`src/rtl/text_pkg.sv`:
```
// Shared constants for the 80x30 text-mode display: cell geometry,
// VRAM sizing and the palette field layout of ctrl_color.
package text_pkg;
   localparam int unsigned CHAR_W = 8;
   localparam int unsigned CHAR_H = 16;
   localparam int unsigned COLS   = 80;
   localparam int unsigned ROWS   = 30;
   localparam int unsigned WORDS  = COLS * ROWS / 4;

   localparam int unsigned FG_R_HI = 24;
   localparam int unsigned FG_R_LO = 21;
   localparam int unsigned FG_G_HI = 20;
   localparam int unsigned FG_G_LO = 17;
   localparam int unsigned FG_B_HI = 16;
   localparam int unsigned FG_B_LO = 13;
   localparam int unsigned BG_R_HI = 12;
   localparam int unsigned BG_R_LO = 9;
   localparam int unsigned BG_G_HI = 8;
   localparam int unsigned BG_G_LO = 5;
   localparam int unsigned BG_B_HI = 4;
   localparam int unsigned BG_B_LO = 1;

   localparam int unsigned INV_BIT = 7;
endpackage

```
`src/rtl/text_vram_fetch_blink_timer.sv`:
```
// Cursor blink generator: counts frame-start pulses and toggles
// blink_phase every BLINK_FRAMES frames.
module blink_timer #(
   parameter int unsigned BLINK_FRAMES = 30
) (
   input  logic clk,
   input  logic reset,
   input  logic frame_start,
   output logic blink_phase
);
   logic [7:0] frame_cnt;

   always_ff @(posedge clk) begin
      if (reset) begin
         frame_cnt   <= '0;
         blink_phase <= 1'b0;
      end else if (frame_start) begin
         if (frame_cnt == 8'(BLINK_FRAMES - 1)) begin
            frame_cnt   <= '0;
            blink_phase <= ~blink_phase;
         end else begin
            frame_cnt <= frame_cnt + 8'd1;
         end
      end
   end
endmodule

```
`src/rtl/text_vram_fetch.sv`:
```
// Pixel-side text VRAM reader: raster position -> VRAM word address,
// byte select, cursor inversion and palette shadow, 2-cycle aligned.
module text_vram_fetch
   import text_pkg::*;
#(
   parameter int unsigned COLS         = text_pkg::COLS,
   parameter int unsigned ROWS         = text_pkg::ROWS,
   parameter int unsigned BLINK_FRAMES = 30,
   parameter int unsigned ADDR_W       = 10
) (
   input  logic              Clk,
   input  logic              Reset,
   input  logic [9:0]        DrawX,
   input  logic [9:0]        DrawY,
   input  logic              vde_in,
   input  logic              hs_in,
   input  logic              vs_in,
   input  logic [31:0]       ctrl_color,
   input  logic              cursor_en,
   input  logic [6:0]        cursor_col,
   input  logic [4:0]        cursor_row,
   output logic [ADDR_W-1:0] vram_addr,
   input  logic [31:0]       vram_rdata,
   output logic [7:0]        draw_code,
   output logic [31:0]       draw_sig,
   output logic [9:0]        DrawX_out,
   output logic [9:0]        DrawY_out,
   output logic              vde_out,
   output logic              hs_out,
   output logic              vs_out
);
   logic [6:0]  col;
   logic [5:0]  row;
   logic [11:0] idx;
   logic        frame_start;
   logic        blink_phase;
   logic        cursor_hit;
   logic        cursor_legal;

   logic [1:0]  s1_sel;
   logic        s1_hit, s1_vde, s1_hs, s1_vs;
   logic [9:0]  s1_x, s1_y;
   logic [31:0] shadow;
   logic [7:0]  sel_byte;

   always_comb begin
      col          = DrawX[9:3];
      row          = DrawY[9:4];
      idx          = 12'(row) * 12'(COLS) + 12'(col);
      frame_start  = (DrawX == '0) && (DrawY == '0);
      cursor_legal = (32'(cursor_col) < COLS) && (32'(cursor_row) < ROWS);
      cursor_hit   = cursor_en & blink_phase & cursor_legal &
                     (col == cursor_col) & (row == {1'b0, cursor_row});
      sel_byte     = vram_rdata[{s1_sel, 3'b000} +: 8];
   end

   blink_timer #(
      .BLINK_FRAMES (BLINK_FRAMES)
   ) u_blink (
      .clk         (Clk),
      .reset       (Reset),
      .frame_start (frame_start),
      .blink_phase (blink_phase)
   );

   // Stage 0: address issue; vram_rdata for this address is valid next cycle.
   always_ff @(posedge Clk) begin
      if (Reset) begin
         vram_addr <= '0;
         s1_sel    <= '0;
         s1_hit    <= 1'b0;
         s1_vde    <= 1'b0;
         s1_hs     <= 1'b0;
         s1_vs     <= 1'b0;
         s1_x      <= '0;
         s1_y      <= '0;
         shadow    <= '0;
      end else begin
         if (vde_in)
            vram_addr <= ADDR_W'(idx >> 2);
         s1_sel <= idx[1:0];
         s1_hit <= cursor_hit;
         s1_vde <= vde_in;
         s1_hs  <= hs_in;
         s1_vs  <= vs_in;
         s1_x   <= DrawX;
         s1_y   <= DrawY;
         if (frame_start)
            shadow <= ctrl_color;
      end
   end

   always_ff @(posedge Clk) begin
      if (Reset) begin
         draw_code <= '0;
         draw_sig  <= '0;
         DrawX_out <= '0;
         DrawY_out <= '0;
         vde_out   <= 1'b0;
         hs_out    <= 1'b0;
         vs_out    <= 1'b0;
      end else begin
         if (s1_vde) begin
            draw_code          <= sel_byte;
            draw_code[INV_BIT] <= sel_byte[INV_BIT] ^ s1_hit;
         end else begin
            draw_code <= '0;
         end
         draw_sig  <= shadow;
         DrawX_out <= s1_x;
         DrawY_out <= s1_y;
         vde_out   <= s1_vde;
         hs_out    <= s1_hs;
         vs_out    <= s1_vs;
      end
   end
endmodule

```
`config.mk`:
```
export PLATFORM = ihp-sg13g2
export DESIGN_NAME = text_vram_fetch
export DESIGN_NICKNAME = d
export VERILOG_FILES = /design/src/rtl/text_pkg.sv /design/src/rtl/text_vram_fetch_blink_timer.sv /design/src/rtl/text_vram_fetch.sv
export SDC_FILE = /design/constraint.sdc
export NUM_CORES = 1
export LEC_CHECK = 0
export BUFFER_PORTS_ARGS = -buffer_cell sg13g2_buf_4
export CORE_ASPECT_RATIO = 0.7
export CORE_MARGIN = 17
export CORE_UTILIZATION = 40
export DETAILED_ROUTE_END_ITERATION = 8
export PLACE_DENSITY = 0.71
export SYNTH_ARGS = -nofsm -noshare
export SYNTH_HDL_FRONTEND = slang
export SYNTH_SLANG_ARGS = --single-unit
```
`constraint.sdc`:
```
create_clock -name Clk -period 1.4 [get_ports Clk]
set_input_delay 0.28 -clock Clk [delete_from_list [all_inputs] [get_ports Clk]]
set_output_delay 0.28 -clock Clk [all_outputs]
set_load 0.1 [all_outputs]
```
==> flow_metrics.env, run 1 <==
export IMPL_outcome="finished, violations left"
export IMPL_violations="max-fanout violations"
export IMPL_pin_count=175
export IMPL_antenna_found_initial=0
export IMPL_cap_violations=0
export IMPL_drc_errors=0
export IMPL_drtPass1Iterations=4
export IMPL_power_density_mw_per_mm2=671
export IMPL_p_leak_nw=769
export IMPL_cts_resized=0
export IMPL_syn_avg_cell_area_um2=19.3
export IMPL_cts_buffers=49
export IMPL_place_area_mm2=0.0150
export IMPL_final_min_clock_period_ps=1200
export IMPL_synth_distinct_cells=29
export IMPL_vias=4746
export IMPL_grt_ovfl_total=0
export IMPL_core_area_mm2=0.0268
export IMPL_ys_seq_elements=138
export IMPL_finish_instance_area_mm2=0.0165
export IMPL_cts_htree_levels=5
export IMPL_slew_headroom_pct=90.2
export IMPL_max_stage_delay_ps=190
export IMPL_worstHoldPathType="input port to flip-flop"
export IMPL_grtUsageTotal_pct=7.63
export IMPL_drive_gt1_share_pct=24.8
export IMPL_synth_comb_area_leader="simple AND/OR/NAND/NOR gates"
export IMPL_fillers=1356
export IMPL_grt_pass1_vias=5200
export IMPL_routed_wl_um=22400
export IMPL_synthMuxAreaShare_pct=3.45
export IMPL_worstPathMaxFanout=8
export IMPL_root_buffer="buf_8"
export IMPL_clk_pin_slew_worst_paths_ps=30
export IMPL_cp_slowest_cell="nor4_1"
export IMPL_clock_latency_ps=360
export IMPL_tap_cells=0
export IMPL_final_cell_mix="176 x buf_4, 138 x dfrbpq_1, 138 x tiehi"
export IMPL_rows=36
export IMPL_dominantRegCellSynth="dfrbpq_1"
export IMPL_cp_end_kind="flip-flop"
export IMPL_cts_tree="built"
export IMPL_clock_sinks=138
export IMPL_viasPerCell=4.79
export IMPL_rsz0062_at_grt="no"
export IMPL_diodes=0
export IMPL_critical_path_startpoint_type="input port"
export IMPL_yosys_area_share_xor_xnor_pct=3.59
export IMPL_place_congestion=0.533
export IMPL_finalHoldViolCount=0
export IMPL_post_route_util_pct=61.8
export IMPL_drt_iter0_drc=130
export IMPL_post_cts_setup_buffer_count=0
export IMPL_die_y_um=172
export IMPL_clockBufferDepth=3
export IMPL_fmax_ghz=0.834
export IMPL_synth_seq_area_share_pct=61.9
export IMPL_postSynthCellCount=566
export IMPL_dpl_hpwl_um=17900
export IMPL_fin_skew_ps=8.67
export IMPL_synth_compound_area_share_pct=7.54
export IMPL_cp_arrival_ps=1420
export IMPL_areaGrowthSynthToFinish_pct=51.4
export IMPL_synthSimpleGateAreaFrac_pct=19.9
export IMPL_hold_ws_ps=70.9
export IMPL_worst_slack_ps=201
export IMPL_grt_max_degree=17
export IMPL_crit_chain="buf_4 > nor4_1 > nand4_1 > nor4_2 > buf_2 > buf_8 > buf_1 > nand2_1 > a21oi_1"
export IMPL_crit_type="input port to flip-flop"
export IMPL_crit_required_ps=1630
export IMPL_dieArea_mm2=0.0399
export IMPL_finalCritPeriodShare_pct=85.7
export IMPL_yosysWarnings=1
export IMPL_wire_per_inst_um=22.6
export IMPL_mostFrequentLayoutCell="buf_4"
export IMPL_start_util_pct=40.8
export IMPL_ir_worst_vdd_mv=10.4
export IMPL_worst_pin_slew_ps=246
export IMPL_drv_fanout=1
export IMPL_holdBufCountCts=0
export IMPL_portBuffers=174
export IMPL_fin_nets=1085
export IMPL_grt_pass1_wl_um=34800
export IMPL_maxSlewViolCount=0
export IMPL_fp_dieW_um=232
export IMPL_postRouteAntennaNets=0
export IMPL_finalSetupViolCount=0
export IMPL_pre_cts_ws_ps=-162
export IMPL_synth_area_mm2=0.0109
metal layers:
layer	vias up	GRT usage [%]	routed length, µm
Metal5	-	0	0
Metal4	0	0.0457	233
Metal3	28	12.8	10200
Metal2	2026	18.4	12000
Metal1	2692	-	-
per-stage QoR:
step	power (mW)	cells	setup TNS, ps
2_1_floorplan	5.97	703	0
3_3_place_gp	6.30	932	-4050
3_5_place_dp	6.31	932	-4540
4_1_cts	11.2	991	0
5_1_grt	11.4	991	0
6_report	11.1	991	0
kinds of logic after synthesis:
| kind of cell | after synthesis |
|---|---|
| compound gates | 88 |
| xor+xnor | 27 |
| buf+inv | 54 |
| flops | 138 |
| mux | 12 |
| other cells | 1 |
| simple gates | 246 |
final timing paths:
| path | startpoint | cells past startpoint | slack, ps | to |
|---|---|---|---|---|
| max | DrawX[7] | 9 | 200 | shadow[22] |
| min | vs_in | 2 | 70 | s1_vs |
| max reg2reg | u_blink.frame_cnt[1] | 5 | 460 | u_blink.frame_cnt[2] |
| min reg2reg | s1_x[9] | 1 | 250 | DrawX_out[9] |
synthesized netlist by cell type (4+ instances only):
master      n  area (µm²)
xnor2_1    15         218
a22oi_1     5        54.2
nand3_1    11        99.8
o21ai_1    28         254
mux4_1      8         305
a21oi_1    52         472
inv_1      12        65.3
nand2_1    51         370
nor4_1      6        65.3
buf_2      10        90.7
dfrbpq_1  138        6760
buf_1      31         225
nand3b_1    5        63.5
nor2b_1    72         653
xor2_1     12         174
nor2_1     32         232
mux2_1      4        72.6
nand2b_1   39         354
and2_1     12         109
nand4_1     4        43.5
report_power, final:
group | switching (mW) | internal, mW | total, mW
clock | 1.43 | 3.40 | 4.83
sequential | 0.0199 | 5.44 | 5.46
combinational | 0.460 | 0.351 | 0.811
total | 1.91 | 9.19 | 11.1
cell type report:
type                       instances  area, µm²  share of cell area [%]
tie                              138       1000                    6.06
clock inverter                    10       54.4                   0.329
inverter                          12       65.3                   0.395
multi-input combinational        373       3770                    22.8
sequential                       138       6760                    40.9
timing repair buffer             271       3380                    20.4
clock buffer                      49       1500                    9.09
critical path: cells and delay by family:
kind,cells,cell delay (ps)
compound gates,1,90
buf+inv,4,450
simple gates,4,610
state kept, by name, summed over array words and instances (netlist names):
register,flops
shadow,32
vs_out,1
vram_addr,10
s1_vde,1
s1_hs,1
s1_y,10
u_blink.frame_cnt,8
vde_out,1
s1_vs,1
DrawX_out,10
hs_out,1
u_blink.blink_phase,1
draw_code,8
DrawY_out,10
s1_sel,1
s1_hit,1
draw_sig,32
s1_x,9
(Power assumes the default switching activity.)
==> run 2, diff against run 1 <==
--- a/config.mk
+++ b/config.mk
@@ -10,7 +10,8 @@
 export CORE_MARGIN = 17
 export CORE_UTILIZATION = 40
 export DETAILED_ROUTE_END_ITERATION = 8
-export PLACE_DENSITY = 0.71
+export PLACE_DENSITY = 0.66
 export SYNTH_ARGS = -nofsm -noshare
 export SYNTH_HDL_FRONTEND = slang
+export SYNTH_HIERARCHICAL = 1
 export SYNTH_SLANG_ARGS = --single-unit
==> run 2 against run 1 <==
Compared with the run above: the run still ends with max-fanout violations unresolved; register-to-register slack lost 50 ps; sequential share of layout area fell by 0.072 points; highest routed layer unchanged; via count grew 3.4%; final cell count fell by 1.4%; largest power group unchanged; critical path depth is 1 lower; cell area grew 0.18%; critical endpoint is now shadow[4].
==> flow_metrics.env, run 2 <==
export IMPL_biggestRegsByFlops="draw_sig: 32 flops, shadow: 32 flops"
export IMPL_rows=36
export IMPL_drt_metal2_wl_um=13600
export IMPL_final_cell_mix="180 x buf_4, 138 x dfrbpq_1, 138 x tiehi"
export IMPL_power_density_mw_per_mm2=670
export IMPL_place_congestion=0.492
export IMPL_mostFrequentLayoutCell="buf_4"
export IMPL_synth_area_leaders="dfrbpq_1 60%, nor2b_1 6.3%, o21ai_1 3.8%"
export IMPL_ys_seq_elements=138
export IMPL_syn_avg_cell_area_um2=20.3
export IMPL_synth_top_area_share_pct=60.2
export IMPL_drtPass1Iterations=4
export IMPL_timing_rr_start="s1_sel[0]"
export IMPL_holdBufCountCts=0
export IMPL_diodes=0
export IMPL_portBuffers=174
export IMPL_drv_fanout=1
export IMPL_synth_area_mm2=0.0112
export IMPL_post_route_util_pct=61.0
export IMPL_finalSetupViolCount=0
export IMPL_grt_pass1_wl_um=36900
export IMPL_grt_ovfl_total=0
export IMPL_tap_cells=0
export IMPL_final_setup_tns_ps=0
export IMPL_regArea_mm2=0.00676
export IMPL_rsz0062_at_grt="no"
export IMPL_clock_latency_ps=370
export IMPL_final_min_clock_period_ps=1190
export IMPL_cts_resized=0
export IMPL_fillers=1420
export IMPL_pre_cts_ws_ps=-134
export IMPL_max_stage_delay_ps=220
export IMPL_min_path_cells=2
export IMPL_drc_errors=0
export IMPL_areaGrowthSynthToFinish_pct=47.5
export IMPL_routed_wl_um=23800
export IMPL_cp_end_kind="flip-flop"
export IMPL_dominantRegCellSynth="dfrbpq_1"
export IMPL_cap_violations=0
export IMPL_fmax_ghz=0.843
export IMPL_postRouteAntennaNets=0
export IMPL_slew_headroom_pct=89.3
export IMPL_antenna_found_initial=0
export IMPL_routed_wl_metal3_um=9640
export IMPL_synth_most_common_cell="dfrbpq_1"
export IMPL_crit_type="input port to flip-flop"
export IMPL_worst_slack_ps=213
export IMPL_cp_arrival_ps=1430
export IMPL_multi_input_area_mm2=0.00388
export IMPL_cts_tree="built"
export IMPL_crit_required_ps=1640
export IMPL_hold_end="s1_hs"
export IMPL_fin_nets=1071
export IMPL_dpl_cell_count=918
export IMPL_reg2reg_depth=3
export IMPL_viasPerCell=5.02
export IMPL_fp_dieW_um=234
export IMPL_clk_pin_slew_worst_paths_ps=20
export IMPL_drt_iter0_drc=168
export IMPL_vias=4905
export IMPL_worst_pin_slew_ps=268
export IMPL_critical_path_startpoint_type="input port"
export IMPL_dieArea_mm2=0.0408
export IMPL_postSynthCellCount=554
export IMPL_worstPathMaxFanout=8
export IMPL_drive_gt1_share_pct=30.9
export IMPL_layoutNonFillerInstCount=977
export IMPL_finish_instance_area_mm2=0.0166
export IMPL_dpl_hpwl_um=19000
export IMPL_synth_seq_area_share_pct=60.2
export IMPL_place_area_mm2=0.0150
export IMPL_cts_htree_levels=5
export IMPL_cp_slowest_cell="buf_1"
export IMPL_root_buffer="buf_8"
export IMPL_synth_distinct_cells=36
export IMPL_hold_ws_ps=72.9
export IMPL_min_from="hs_in"
export IMPL_finalHoldViolCount=0
export IMPL_r2r_end="draw_code[0]"
export IMPL_die_y_um=174
export IMPL_core_area_mm2=0.0272
export IMPL_finalCritPeriodShare_pct=84.8
export IMPL_clock_sinks=138
export IMPL_start_util_pct=41.3
export IMPL_cts_buffers=49
export IMPL_post_cts_setup_buffer_count=0
export IMPL_worstHoldPathType="input port to flip-flop"
export IMPL_grt_pass1_vias=5367
export IMPL_violations="max-fanout violations"
export IMPL_clockBufferDepth=3
export IMPL_crit_chain="buf_4 > nor4_1 > nand3_1 > buf_4 > buf_1 > buf_1 > o21ai_1 > a21oi_2"
export IMPL_ir_worst_vdd_mv=14.2
export IMPL_wire_per_inst_um=24.4
export IMPL_pin_count=175
export IMPL_yosysWarnings=4
export IMPL_p_leak_nw=787
export IMPL_synth_common_cells="138 x dfrbpq_1, 78 x nor2b_1, 47 x o21ai_1"
export IMPL_grtUsageTotal_pct=7.75
export IMPL_dr_wl_metal4_um=610
export IMPL_p_total_mw=11.1
export IMPL_outcome="finished, violations left"
export IMPL_maxSlewViolCount=0
export IMPL_fin_skew_ps=16.5
export IMPL_grt_max_degree=17
export IMPL_r2r_slack_ps=410
export IMPL_netlist_top_cell_by_area="dfrbpq_1"
==> run 2: changes by cell type in the layout (fill, tap and decap cells not counted), moves of 8 or more <==
cell      change
a21oi_1      -28
nand2_1      -37
buf_1         +8
nand2_2      +29
o21ai_1      +19
a21oi_2      +29
nand2b_1     -35
==> run 2: logic make-up after synthesis <==
group / share of synthesized area [%]
AOI/OAI and AO/OA: 10.5
DFF: 60.2
xor gates and xnor gates: 2.97
and+or+nand+nor: 18.1
buffers and inverters: 5.20
other: 0.129
muxes: 2.87
==> run 2: worst max path at each step <==
stage	from	end	slack, ps	cells after the start
final	DrawX[3]	shadow[4]	210	8
after global routing	DrawX[3]	shadow[1]	130	10
after CTS	DrawX[3]	shadow[29]	230	8
after detailed placement	DrawX[3]	shadow[29]	-130	8
after global placement	DrawX[3]	shadow[7]	-90	8
after floorplan	DrawY[5]	u_blink/blink_phase	-200	10
==> run 2: power breakdown <==
part / internal (mW) / switching (mW)
clock: 3.40 / 1.44
combinational: 0.334 / 0.456
sequential: 5.44 / 0.0256
==> run 2: worst max-delay path, delay by kind of cell <==
| family | cells | cell delay [ps] |
|---|---|---|
| AND/OR/NAND/NOR | 2 | 330 |
| AO/OA/AOI/OAI | 2 | 250 |
| buffers and inverters | 4 | 580 |
==> run 2: final cells by class <==
class                   count  area share, %
flip-flops and latches    138           40.8
multi-input cells         357           23.4
repair buffers            274           20.0
clock buffers              49           9.08
tie cells                 138           6.05
inverters                  11          0.361
clock inverters            10          0.329
==> run 2: per-layer routing <==
| metal | vias to the layer above | share of wire (%) | track usage (%) |
|---|---|---|---|
| Metal5 | - | 0 | 0 |
| Metal4 | 0 | 2.6 | 0.244 |
| Metal3 | 88 | 40 | 11.7 |
| Metal2 | 2132 | 57 | 19.9 |
| Metal1 | 2685 | - | - |
